This run uses the IHP SG13G2 PDK with a modified .lib file. The gates' delay, capacitance and power values were changed, so the results differ from those of the original IHP SG13G2. The other PDK files (.lef, .gds, wire RC) are unchanged.

$ cat config.mk
export PLATFORM = ihp-sg13g2
export DESIGN_NAME = det_arbiter
export DESIGN_NICKNAME = d
export VERILOG_FILES = /design/src/rtl/det_pkg.sv /design/src/rtl/seq1101_det.sv /design/src/rtl/det_arbiter.sv
export SDC_FILE = /design/constraint.sdc
export NUM_CORES = 1
export LEC_CHECK = 0
export BUFFER_PORTS_ARGS = -buffer_cell sg13g2_buf_4
export CAP_MARGIN = 20
export CORE_ASPECT_RATIO = 0.9
export CORE_MARGIN = 25
export CORE_UTILIZATION = 49
export CTS_CLUSTER_DIAMETER = 80
export DETAILED_ROUTE_END_ITERATION = 8
export LIB_FILES = /design/modified/sg13g2_stdcell_typ_1p20V_25C.lib
export PLACE_DENSITY = 0.76
export SLEW_MARGIN = 20
export SYNTH_ARGS = -nofsm -noshare
export SYNTH_HDL_FRONTEND = slang
export SYNTH_SLANG_ARGS = --single-unit
$ cat constraint.sdc
create_clock -name clk -period 1.1 [get_ports clk]
set_input_delay 0.22 -clock clk [delete_from_list [all_inputs] [get_ports clk]]
set_output_delay 0.22 -clock clk [all_outputs]
set_load 0.01 [all_outputs]
$ cat src/rtl/det_pkg.sv
// Shared types and helpers for the round-robin "1101" detector arbiter.
`default_nettype none

package det_pkg;

  typedef enum logic [1:0] {IDLE, SHIFT, FLUSH, DONE} ctrl_state_t;
  typedef enum logic [1:0] {A, B, C, D} det_state_t;

  localparam logic [3:0] PATTERN = 4'b1101;

  // Overlapping detector walk: each state records the longest matched prefix of PATTERN.
  function automatic det_state_t det_next(input det_state_t s, input logic b);
    det_state_t n;
    n = A;
    case (s)
      A:       n = b ? B : A;
      B:       n = b ? C : A;
      C:       n = b ? C : D;
      D:       n = b ? B : A;
      default: n = A;
    endcase
    return n;
  endfunction

endpackage

`default_nettype wire

$ cat src/rtl/seq1101_det.sv
// Serial overlapping "1101" detector with synchronous clear and registered match flag.
`default_nettype none

module seq1101_det
  import det_pkg::*;
(
  input  logic clk,
  input  logic n_rst,
  input  logic clr,
  input  logic i,
  output logic o
);

  det_state_t state_q, state_d;
  logic       o_q, o_d;

  always_comb begin
    state_d = det_next(state_q, i);
    o_d     = (state_q == D) && (i == PATTERN[0]);
    if (clr) begin
      state_d = A;
      o_d     = 1'b0;
    end
  end

  always_ff @(posedge clk or negedge n_rst) begin
    if (!n_rst) begin
      state_q <= A;
      o_q     <= 1'b0;
    end else begin
      state_q <= state_d;
      o_q     <= o_d;
    end
  end

  assign o = o_q;

endmodule

`default_nettype wire

$ cat src/rtl/det_arbiter.sv
// Round-robin arbiter sharing one serial "1101" detector between two word requesters.
`default_nettype none

module det_arbiter
  import det_pkg::*;
#(
  parameter  int DATA_W = 8,
  localparam int CNT_W  = $clog2(DATA_W + 1)
) (
  input  logic              clk,
  input  logic              n_rst,
  input  logic [1:0]        req_valid,
  input  logic [DATA_W-1:0] req_data0,
  input  logic [DATA_W-1:0] req_data1,
  output logic [1:0]        req_ready,
  output logic              res_valid,
  output logic              res_id,
  output logic [CNT_W-1:0]  res_count,
  output logic              busy
);

  localparam int BCNT_W = $clog2(DATA_W);
  localparam logic [BCNT_W-1:0] FIRST_BIT = BCNT_W'(DATA_W - 1);

  ctrl_state_t       state_q, state_d;
  logic [DATA_W-1:0] sreg_q, sreg_d;
  logic [BCNT_W-1:0] bcnt_q, bcnt_d;
  logic [CNT_W-1:0]  cnt_q, cnt_d;
  logic              id_q, id_d;
  logic              last_q, last_d;

  logic       grant;
  logic [1:0] ready_d;
  logic       det_clr;
  logic       det_o;

  seq1101_det u_det (
    .clk   (clk),
    .n_rst (n_rst),
    .clr   (det_clr),
    .i     (sreg_q[DATA_W-1]),
    .o     (det_o)
  );

  always_comb begin
    state_d   = state_q;
    sreg_d    = sreg_q;
    bcnt_d    = bcnt_q;
    cnt_d     = cnt_q;
    id_d      = id_q;
    last_d    = last_q;
    grant     = 1'b0;
    ready_d   = 2'b00;
    det_clr   = 1'b0;
    res_valid = 1'b0;

    case (state_q)
      IDLE: begin
        if (|req_valid) begin
          // On a tie the requester not served last wins.
          grant   = (req_valid == 2'b11) ? ~last_q : req_valid[1];
          ready_d = 2'b01 << grant;
          sreg_d  = grant ? req_data1 : req_data0;
          id_d    = grant;
          last_d  = grant;
          cnt_d   = '0;
          bcnt_d  = FIRST_BIT;
          det_clr = 1'b1;
          state_d = SHIFT;
        end
      end
      SHIFT: begin
        sreg_d = sreg_q << 1;
        // Detector output in the first shift cycle still reflects the clear, not a word bit.
        if (bcnt_q != FIRST_BIT) cnt_d = cnt_q + CNT_W'(det_o);
        if (bcnt_q == '0) state_d = FLUSH;
        else              bcnt_d  = bcnt_q - 1'b1;
      end
      FLUSH: begin
        cnt_d   = cnt_q + CNT_W'(det_o);
        state_d = DONE;
      end
      DONE: begin
        res_valid = 1'b1;
        state_d   = IDLE;
      end
      default: state_d = IDLE;
    endcase
  end

  always_ff @(posedge clk or negedge n_rst) begin
    if (!n_rst) begin
      state_q <= IDLE;
      sreg_q  <= '0;
      bcnt_q  <= '0;
      cnt_q   <= '0;
      id_q    <= 1'b0;
      last_q  <= 1'b1;
    end else begin
      state_q <= state_d;
      sreg_q  <= sreg_d;
      bcnt_q  <= bcnt_d;
      cnt_q   <= cnt_d;
      id_q    <= id_d;
      last_q  <= last_d;
    end
  end

  // The Mealy grant must stay silent while reset holds the FSM in IDLE.
  assign req_ready = ready_d & {2{n_rst}};
  assign res_id    = id_q;
  assign res_count = cnt_q;
  assign busy      = (state_q != IDLE);

endmodule

`default_nettype wire

$ cat ihp-sg13g2_excerpts/config.mk
# From ihp-sg13g2/config.mk (excerpt)
# The design's config.mk overrides what is set with ?=.
export DONT_USE_CELLS += \
sg13g2_lgcp_1 \
sg13g2_sighold \
sg13g2_slgcp_1 \
sg13g2_dfrbp_2
export CORE_MARGIN ?= 17.5
export PLACE_DENSITY ?= 0.65
export MIN_ROUTING_LAYER    ?= Metal2
export MAX_ROUTING_LAYER    ?= Metal5
$ cat ihp-sg13g2_excerpts/tech.lef
# From ihp-sg13g2/lef/sg13g2_tech.lef (excerpt)
LAYER Metal2
  TYPE ROUTING ;
  DIRECTION VERTICAL ;
  PITCH 0.48 ;
  WIDTH 0.20 ;
END Metal2
LAYER Metal3
  TYPE ROUTING ;
  DIRECTION HORIZONTAL ;
  PITCH 0.42 ;
  WIDTH 0.20 ;
END Metal3
LAYER Metal4
  TYPE ROUTING ;
  DIRECTION VERTICAL ;
  PITCH 0.48 ;
  WIDTH 0.20 ;
END Metal4
LAYER Metal5
  TYPE ROUTING ;
  DIRECTION HORIZONTAL ;
  PITCH 0.42 ;
  WIDTH 0.20 ;
END Metal5
# From ihp-sg13g2/lef/sg13g2_stdcell.lef (excerpt)
SITE CoreSite
  CLASS CORE ;
  SIZE 0.48 BY 3.78 ;
END CoreSite
$ cat ihp-sg13g2_excerpts/setRC.tcl
# From ihp-sg13g2/setRC.tcl (excerpt)
# kohm/um and pF/um, for estimates until the routed wires are extracted.
set_layer_rc -layer Metal2 -resistance 2.53519E-03 -capacitance 1.69121E-04
set_layer_rc -layer Metal3 -resistance 1.54329E-03 -capacitance 1.82832E-04
set_layer_rc -layer Metal4 -resistance 6.31424E-04 -capacitance 1.66454E-04
set_layer_rc -layer Metal5 -resistance 6.84051E-04 -capacitance 8.57431E-05
set_wire_rc -signal -resistance 2.07259E-03 -capacitance 1.73072E-04
set_wire_rc -clock -resistance 2.48603E-03 -capacitance 1.44812E-04
$ cat ihp-sg13g2_excerpts/modified/cells.lib
/* modified .lib: these are not the original PDK's values */
/* Excerpt of the modified library that the flow read. Cells: for some kinds of gate, the type with
   the most total area after synthesis. It also covers part of the worst setup path after layout.
   Delay tables are given for some arcs of that path, cut to the rows and columns near its slews and
   loads. The other tables are samples, cut to their first index points. Other cells, attributes and
   tables are omitted. */
/* /design/modified/sg13g2_stdcell_typ_1p20V_25C.lib (modified) */
library (sg13g2_stdcell_typ_1p20V_25C) {
  delay_model : table_lookup;
  capacitive_load_unit (1,pf);
  leakage_power_unit : "1pW";
  time_unit : "1ns";
  voltage_unit : "1V";
  nom_voltage : 1.2;
  power_lut_template (POWER_7x7ds1) {
    variable_1 : input_transition_time;
    variable_2 : total_output_net_capacitance;
  }
  lu_table_template (TIMING_DELAY_7x7ds1) {
    variable_1 : input_net_transition;
    variable_2 : total_output_net_capacitance;
  }
  power_lut_template (passive_POWER_7x1ds1) {
    variable_1 : input_transition_time;
  }
  cell (sg13g2_a221oi_1) {
    area : 14.5152;
    cell_leakage_power : 189.427;
    pin (Y) {
      direction : "output";
      function : "!((A1*A2)+(B1*B2)+C1)";
      max_capacitance : 0.3;
      timing () {
        related_pin : "A1";
        timing_sense : negative_unate;
        timing_type : combinational;
        cell_rise (TIMING_DELAY_7x7ds1) {
          index_1 ("0.0186, 0.0966, 0.174");
          index_2 ("0.001, 0.0234, 0.039");
          values ( \
            "0.0929073, 0.267395, 0.387081", \
            "0.117569, 0.293886, 0.41387", \
            "0.134686, 0.313855, 0.434094" \
          );
        }
      }
    }
    pin (A1) {
      direction : "input";
      capacitance : 0.00329287;
    }
    pin (A2) {
      direction : "input";
      capacitance : 0.00333274;
    }
    pin (B1) {
      direction : "input";
      capacitance : 0.00324623;
    }
    pin (B2) {
      direction : "input";
      capacitance : 0.00335285;
    }
    pin (C1) {
      direction : "input";
      capacitance : 0.00317005;
    }
  }
  cell (sg13g2_and3_1) {
    area : 12.7008;
    pin (X) {
      direction : "output";
      function : "(A*B*C)";
      max_capacitance : 0.3;
      timing () {
        related_pin : "B";
        timing_sense : positive_unate;
        timing_type : combinational;
        cell_rise (TIMING_DELAY_7x7ds1) {
          index_1 ("0.0186, 0.0966");
          index_2 ("0.001, 0.0234");
          values ( \
            "0.153612, 0.270587", \
            "0.201161, 0.319252" \
          );
        }
      }
    }
    pin (A) {
      direction : "input";
      capacitance : 0.00200322;
    }
    pin (B) {
      direction : "input";
      capacitance : 0.00198638;
    }
    pin (C) {
      direction : "input";
      capacitance : 0.00199276;
    }
  }
  cell (sg13g2_and4_1) {
    area : 14.5152;
    cell_leakage_power : 281.032;
    pin (X) {
      direction : "output";
      function : "(A*B*C*D)";
      max_capacitance : 0.3;
    }
    pin (A) {
      direction : "input";
      capacitance : 0.00187212;
    }
    pin (B) {
      direction : "input";
      capacitance : 0.00197167;
    }
    pin (C) {
      direction : "input";
      capacitance : 0.00196804;
    }
    pin (D) {
      direction : "input";
      capacitance : 0.00197433;
    }
  }
  cell (sg13g2_buf_4) {
    area : 14.5152;
    pin (X) {
      direction : "output";
      function : "A";
      max_capacitance : 1.2;
      timing () {
        related_pin : "A";
        timing_sense : positive_unate;
        timing_type : combinational;
        cell_rise (TIMING_DELAY_7x7ds1) {
          index_1 ("0.0186, 0.0966");
          index_2 ("0.001, 0.0936");
          values ( \
            "0.0800749, 0.165513", \
            "0.127195, 0.21397" \
          );
        }
      }
    }
    pin (A) {
      direction : "input";
      capacitance : 0.00418343;
    }
  }
  cell (sg13g2_buf_8) {
    area : 23.5872;
    cell_leakage_power : 1149.87;
    pin (X) {
      direction : "output";
      function : "A";
      max_capacitance : 2.4;
    }
    pin (A) {
      direction : "input";
      capacitance : 0.00967933;
    }
  }
  cell (sg13g2_dfrbpq_1) {
    area : 48.9888;
    cell_leakage_power : 857.667;
    pin (Q) {
      direction : "output";
      function : "IQ";
      max_capacitance : 0.3;
    }
    pin (CLK) {
      direction : "input";
      capacitance : 0.00288047;
      internal_power () {
        rise_power (passive_POWER_7x1ds1) {
          index_1 ("0.0186, 0.0966");
          values ( \
            "0.0108259, 0.0104473" \
          );
        }
      }
    }
    pin (D) {
      direction : "input";
      capacitance : 0.0014764;
    }
    pin (RESET_B) {
      direction : "input";
      capacitance : 0.00529013;
    }
    ff (IQ,IQN) {
      clear : "RESET_B'";
      clocked_on : "CLK";
      next_state : "D";
    }
  }
  cell (sg13g2_dfrbpq_2) {
    area : 50.8032;
    pin (Q) {
      direction : "output";
      function : "IQ";
      max_capacitance : 0.6;
      timing () {
        related_pin : "CLK";
        timing_sense : non_unate;
        timing_type : rising_edge;
        cell_fall (TIMING_DELAY_7x7ds1) {
          index_1 ("0.0186, 0.0966");
          index_2 ("0.001, 0.0468, 0.078");
          values ( \
            "0.231846, 0.318545, 0.367277", \
            "0.284078, 0.370677, 0.419462" \
          );
        }
      }
    }
    pin (CLK) {
      direction : "input";
      capacitance : 0.00289022;
    }
    pin (D) {
      direction : "input";
      capacitance : 0.00148021;
    }
    pin (RESET_B) {
      direction : "input";
      capacitance : 0.00533595;
    }
    ff (IQ,IQN) {
      clear : "RESET_B'";
      clocked_on : "CLK";
      next_state : "D";
    }
  }
  cell (sg13g2_inv_1) {
    area : 5.4432;
    cell_leakage_power : 68.0435;
    pin (Y) {
      direction : "output";
      function : "!(A)";
      max_capacitance : 0.3;
      internal_power () {
        related_pin : "A";
        rise_power (POWER_7x7ds1) {
          index_1 ("0.0186, 0.0966");
          index_2 ("0.001, 0.0234");
          values ( \
            "0.00127543, 0.00164013", \
            "0.00127505, 0.00143711" \
          );
        }
      }
    }
    pin (A) {
      direction : "input";
      capacitance : 0.0029248;
    }
  }
  cell (sg13g2_inv_2) {
    area : 7.2576;
    pin (Y) {
      direction : "output";
      function : "!(A)";
      max_capacitance : 0.6;
      timing () {
        related_pin : "A";
        timing_sense : negative_unate;
        timing_type : combinational;
        cell_fall (TIMING_DELAY_7x7ds1) {
          index_1 ("0.0186, 0.0966");
          index_2 ("0.001, 0.0468");
          values ( \
            "0.0240509, 0.099617", \
            "0.0475632, 0.162976" \
          );
        }
      }
    }
    pin (A) {
      direction : "input";
      capacitance : 0.00578838;
    }
  }
  cell (sg13g2_mux2_1) {
    area : 18.144;
    cell_leakage_power : 288.217;
    pin (X) {
      direction : "output";
      function : "(!S*A0)+(S*A1)";
      max_capacitance : 0.3;
      timing () {
        related_pin : "A0";
        timing_sense : positive_unate;
        timing_type : combinational;
        cell_rise (TIMING_DELAY_7x7ds1) {
          index_1 ("0.0186, 0.0966");
          index_2 ("0.001, 0.0234, 0.039");
          values ( \
            "0.0863164, 0.163473, 0.211971", \
            "0.125117, 0.202637, 0.251241" \
          );
        }
      }
      internal_power () {
        related_pin : "S";
        rise_power (POWER_7x7ds1) {
          index_1 ("0.0186, 0.0966");
          index_2 ("0.001, 0.0234, 0.039");
          values ( \
            "0.00916754, 0.00955194, 0.00957972", \
            "0.00907528, 0.0094402, 0.00949918" \
          );
        }
      }
    }
    pin (A0) {
      direction : "input";
      capacitance : 0.00247469;
    }
    pin (A1) {
      direction : "input";
      capacitance : 0.0025673;
    }
    pin (S) {
      direction : "input";
      capacitance : 0.00449478;
    }
  }
  cell (sg13g2_nand2b_1) {
    area : 9.072;
    cell_leakage_power : 232.799;
    pin (Y) {
      direction : "output";
      function : "!(!A_N*B)";
      max_capacitance : 0.3;
      timing () {
        related_pin : "A_N";
        timing_sense : positive_unate;
        timing_type : combinational;
        cell_rise (TIMING_DELAY_7x7ds1) {
          index_1 ("0.0186, 0.0966, 0.174");
          index_2 ("0.001, 0.0234, 0.039");
          values ( \
            "0.0489645, 0.110509, 0.151419", \
            "0.0803146, 0.142396, 0.183481", \
            "0.100086, 0.162736, 0.203756" \
          );
        }
      }
    }
    pin (A_N) {
      direction : "input";
      capacitance : 0.00206281;
    }
    pin (B) {
      direction : "input";
      capacitance : 0.00278334;
    }
  }
  cell (sg13g2_nor2_1) {
    area : 7.2576;
    cell_leakage_power : 147.604;
    pin (Y) {
      direction : "output";
      function : "!(A+B)";
      max_capacitance : 0.3;
    }
    pin (A) {
      direction : "input";
      capacitance : 0.00276702;
    }
    pin (B) {
      direction : "input";
      capacitance : 0.00265634;
    }
  }
  cell (sg13g2_nor2_2) {
    area : 10.8864;
    pin (Y) {
      direction : "output";
      function : "!(A+B)";
      max_capacitance : 0.3;
      timing () {
        related_pin : "A";
        timing_sense : negative_unate;
        timing_type : combinational;
        cell_rise (TIMING_DELAY_7x7ds1) {
          index_1 ("0.0186, 0.0966");
          index_2 ("0.001, 0.0234");
          values ( \
            "0.0429401, 0.115761", \
            "0.0683736, 0.149219" \
          );
        }
      }
      timing () {
        related_pin : "B";
        timing_sense : negative_unate;
        timing_type : combinational;
        cell_rise (TIMING_DELAY_7x7ds1) {
          index_1 ("0.0186, 0.0966");
          index_2 ("0.001, 0.0234");
          values ( \
            "0.0338564, 0.108256", \
            "0.0562275, 0.145234" \
          );
        }
      }
    }
    pin (A) {
      direction : "input";
      capacitance : 0.00528102;
    }
    pin (B) {
      direction : "input";
      capacitance : 0.00509993;
    }
  }
  cell (sg13g2_o21ai_1) {
    area : 9.072;
    cell_leakage_power : 183.628;
    pin (Y) {
      direction : "output";
      function : "!((A1+A2)*B1)";
      max_capacitance : 0.3;
      timing () {
        related_pin : "A1";
        timing_sense : negative_unate;
        timing_type : combinational;
        cell_rise (TIMING_DELAY_7x7ds1) {
          index_1 ("0.0186, 0.0966, 0.174");
          index_2 ("0.001, 0.0234, 0.039");
          values ( \
            "0.0715204, 0.239281, 0.354153", \
            "0.102023, 0.273954, 0.389129", \
            "0.121856, 0.303629, 0.419225" \
          );
        }
      }
    }
    pin (A1) {
      direction : "input";
      capacitance : 0.00313554;
    }
    pin (A2) {
      direction : "input";
      capacitance : 0.00310676;
    }
    pin (B1) {
      direction : "input";
      capacitance : 0.00298496;
    }
  }
  cell (sg13g2_or2_1) {
    area : 9.072;
    cell_leakage_power : 167.747;
    pin (X) {
      direction : "output";
      function : "(A+B)";
      max_capacitance : 0.3;
      timing () {
        related_pin : "A";
        timing_sense : positive_unate;
        timing_type : combinational;
        cell_rise (TIMING_DELAY_7x7ds1) {
          index_1 ("0.0186, 0.0966, 0.174");
          index_2 ("0.001, 0.0234");
          values ( \
            "0.076095, 0.16516", \
            "0.126266, 0.216038", \
            "0.158621, 0.249566" \
          );
        }
      }
    }
    pin (A) {
      direction : "input";
      capacitance : 0.00209844;
    }
    pin (B) {
      direction : "input";
      capacitance : 0.00195255;
    }
  }
  cell (sg13g2_xnor2_1) {
    area : 14.5152;
    cell_leakage_power : 196.715;
    pin (Y) {
      direction : "output";
      function : "!(A^B)";
      max_capacitance : 0.3;
      timing () {
        related_pin : "A";
        timing_sense : non_unate;
        timing_type : combinational;
        cell_rise (TIMING_DELAY_7x7ds1) {
          index_1 ("0.0186, 0.0966");
          index_2 ("0.001, 0.0234, 0.039");
          values ( \
            "0.0500444, 0.171502, 0.254239", \
            "0.0753828, 0.201096, 0.284169" \
          );
        }
      }
    }
    pin (A) {
      direction : "input";
      capacitance : 0.00635262;
    }
    pin (B) {
      direction : "input";
      capacitance : 0.00574979;
    }
  }
}
Results with the modified .lib:
---- Use of the excerpt's cells after synthesis ----
cells by type
  cell type                      count  area of all instances (µm²)
  dfrbpq_1                       22     1077.8
  mux2_1                         10     181.4
  inv_1                          28     152.4
  a221oi_1                       8      116.1
  nor2_1                         13     94.3
  o21ai_1                        10     90.7
  nand2b_1                       7      63.5
  nor2_2                         3      32.7
  buf_8                          1      23.6
  or2_1                          2      18.1
  and4_1                         1      14.5
  buf_4                          1      14.5
  inv_2                          2      14.5
  xnor2_1                        1      14.5
  and3_1                         1      12.7
  types not in the excerpt (12)  40     362.8
  all cells                      150    2284.3

---- Cell delays on the worst setup path of the routed design ----
With extracted wires. A load is pins plus wire; the timer also models wire resistance, so a delay can differ from the table's value at that load.
launch
  kind .................................... register to output
  clock arrival at the launching flip-flop .. 0.2174 ns
arcs
  cell type  pins    edges       wire delay to the input (ns)  input transition (ns)  fanout  output load (pF)  cell delay (ns)
  dfrbpq_2   CLK->Q  rise->fall  0.0000                        0.0500                 2       0.0196            0.2880
  nor2_2     A->Y    fall->rise  0.0002                        0.0593                 2       0.0127            0.0964
  inv_2      A->Y    rise->fall  0.0001                        0.0793                 2       0.0106            0.0647
  nor2_2     B->Y    fall->rise  0.0001                        0.0439                 2       0.0088            0.0688
  and3_1     B->X    rise->rise  0.0001                        0.0613                 1       0.0059            0.2055
  buf_4      A->X    rise->rise  0.0000                        0.0656                 1       0.0135            0.1200
end of the path
  data arrival time ....................... 1.0616 ns
  required time ........................... 0.8800 ns
  path slack .............................. -0.1816 ns

Results with the modified .lib:
==> key figures <==
Clocking
  • Clock Pin Slew Worst Setup and Hold Paths: 50 ps
  • Worst-skew pair later-pin latency: 220 ps
  • Clock buffer count from CTS: 5
  • CTS H-tree depth: 2
  • TritonCTS clock tree: built
  • Master cell of the clock root buffer: buf_4
  • Number of clock sinks: 22
  • Max Root-Sink Buffers: 2
  • Hold Buf Count CTS: 0

Critical path
  • Type of origin of the critical path: flip-flop
  • Highest net fanout along the worst path: 2
  • Family with the most delay on the worst path: simple AND/OR/NAND/NOR gates
  • Data required time at the worst endpoint: 880 ps
  • Cell-by-cell trace of the critical path: nor2_2 -> inv_2 -> nor2_2 -> and3_1 -> buf_4
  • Cell mode on critical path: nor2_2
  • Crit path buf inv count: 2
  • Critical path class: flip-flop to output port
  • Critical Path Sink Type: output port
  • Critical path data arrival time: 1060 ps
  • Slowest cell delay on critical path: 290 ps
  • Crit path max-delay cell type: dfrbpq_2

Drt
  • Number of vias per cell after detailed routing: 5.80
  • Metal3 wire length: 2000 um
  • Routed wire per std cell: 24.8 um
  • Total detailed-routing wirelength: 5600 um
  • DRC errors left: 0
  • Pre-Repair DR Iteration Count: 4
  • Routed length on Metal2: 3140 um
  • Residual antenna-violating net count after detailed routing: 0
  • Highest metal used: Metal5
  • Total vias in the final route: 1311
  • WL Metal4: 439 um
  • First-iteration detailed-routing DRC count: 152

Power
  • Switching portion of total power: 26.2%
  • Lkg Pwr: 144 nW
  • Portion of total power attributed to sequential cells: 44.8%
  • Part of the power in the clock network: 12.1%
  • Peak ir drop on the vdd network: 5.63 mV
  • Psw: 0.000942 W
  • Internal cell power: 0.00265 W
  • Total power divided by cell area: 1070 nW/um2
  • Combinational share of power: 43.1%

STA
  • Count of endpoints failing setup in the final report: 16
  • Max Clk Rate: 780 MHz
  • Transition time at the pin with the least slew margin: 186 ps
  • Slew Limit Headroom: 92.6%
  • RSZ-0062 raised after global routing: yes
  • Number of max-fanout violations in the final report: 0
  • Final count of hold timing violations: 0
  • Final min period: 1280 ps
  • Number of max-slew violations in the final report: 0
  • Crit share post-route: 117%
  • Setup skew after layout: 4.65 ps
  • Final WS setup: -182 ps

Synth
  • Share of the yosys chip area belonging to registers: 47.2%
  • Gate count after technology mapping: 150
  • Number of flip-flops and latches in the synthesized netlist: 22
  • Post-synthesis area per instance: 15.2 um2
  • Area of the mapped netlist: 2280 um2
  • Yosys warns: 1
  • Synth unique cells: 27
  • Post-Syn Nets: 170

Outcome
  • Violated checks: negative setup slack
  • Result of the run: finished with violations

Die
  • Area of the die: 14000 um2
  • Number of I/O pins: 29
  • Die height: 115 um
  • Horiz. Die Dim: 122 um
  • Initial core utilization: 52.8%
  • Area of the placeable core: 4330 um2
  • Site row count: 16
  • Well-Tap Cells: 0

Placed design
  • Final GP Congestion: 0.498
  • HPWL Detailed: 3900 um
  • Post-DP Area: 2880 um2
  • Input/output buffers: 28

Cells and area
  • Leading cell types in the layout, fill and taps excluded: buf_4, buf_1, inv_1, dfrbpq_1, nor2_1
  • Layout area overhead: 47.5%
  • N_diodes: 0
  • Final design instance area without fill: 3370 um2
  • Proportion of layout cells with a drive suffix above 1: 32.3%
  • Utilization after layout: 77.9%
  • NumNets Final: 246
  • Most common library cell in the layout ignoring fill and taps: buf_4

Flow run
  • Reported max-cap violation count: 0

Min path
  • Worst Hold Class: primary input to async pin

Global route
  • Maximum number of pins on one net before global-route repair: 9
  • Number of antenna violations at the first check in global routing: 0
  • Number of global-route vias before repair: 1284
  • First-pass GRT wire length: 8600 um
  • GRT overflow: 0
  • Gr usage total: 5.71%
cell families (layout without fill, tap and decap cells):
| family | after synthesis | after routing | synth area share [%] |
|---|---|---|---|
| buf+inv | 36 | 112 | 10.3 |
| flops | 22 | 22 | 47.2 |
| mux | 10 | 10 | 7.94 |
| simple gates | 51 | 51 | 19.8 |
| xor+xnor | 1 | 1 | 0.635 |
| compound gates | 30 | 30 | 14.1 |
synth_stat cells, drive strengths merged:
cell	instances	area share (%)
nor2	16	5.6
o21ai	10	4.0
inv	30	7.3
a22oi	2	0.95
nor4	2	0.95
buf	6	3.0
mux2	10	7.9
and2	1	0.40
nor2b	5	2.0
and3	1	0.56
nand3b	1	0.56
dfrbpq	22	47
and4	1	0.64
xnor2	1	0.64
nor3	6	2.4
nand2	7	2.2
a221oi	8	5.1
a21o	1	0.56
nand4	2	0.95
nand2b	7	2.8
a21oi	9	3.6
or2	2	0.79
routing by layer:
metal / track usage [%] / vias to the layer above
Metal3: 7.45 / 67
Metal5: 0 / -
Metal4: 0.517 / 3
Metal1: - / 673
Metal2: 16.0 / 568
layout make-up:
class / count / area [um2]
sequential: 22 / 1080
fill: 174 / 956
timing repair buffer: 75 / 983
multi-input combinational: 92 / 1040
clock buffer: 7 / 90.7
inverter: 30 / 169
metrics by stage:
stage	hold WS (ps)	setup TNS, ps	power [W]	setup slack (ps)	cells
final	255	-1280	0.00359	-182	226
after global routing	243	-2490	0.00378	-263	226
after CTS	251	-1050	0.00332	-173	224
after detailed placement	368	-817	0.00270	-115	204
after global placement	362	-463	0.00264	-73.2	204
after floorplan	342	0	0.00225	42.9	150
power groups by stage:
| stage | registers, W | clock network [W] | logic (W) |
|---|---|---|---|
| 2_1_floorplan | 0.00162 | 0 | 0.000636 |
| 3_3_place_gp | 0.00161 | 0 | 0.00103 |
| 3_5_place_dp | 0.00162 | 0 | 0.00108 |
| 4_1_cts | 0.00160 | 0.000435 | 0.00128 |
| 5_1_grt | 0.00164 | 0.000474 | 0.00167 |
| 6_report | 0.00161 | 0.000434 | 0.00155 |
state kept, by name (all words and copies together) (netlist names):
name / cells
bcnt_q: 3
state_q: 2
res_id: 1
res_count: 4
u_det.state_q: 2
sreg_q: 8
u_det.o: 1
last_q: 1
path summary, 6_finish.rpt:
kind                         startpoint  cells after the start      endpoint  slack, ps
setup / recovery             state_q[0]                      5  req_ready[0]       -180
hold / removal                    n_rst                      1       u_det.o        250
setup reg to reg                 last_q                      6     sreg_q[4]       -100
hold reg to reg               sreg_q[0]                      2     sreg_q[0]        390
max in group asynchronous         n_rst                      2     bcnt_q[2]        570
min in group clk           req_data1[2]                      4     sreg_q[2]        290
timing repair:
item	4_1_cts	5_1_grt
gates resized for setup	22	27
hold endpoints to repair	0	0
pin swaps	5	9
setup buffers	13	4
setup endpoints to repair	16	20
Power figures use the tool's default switching activity.
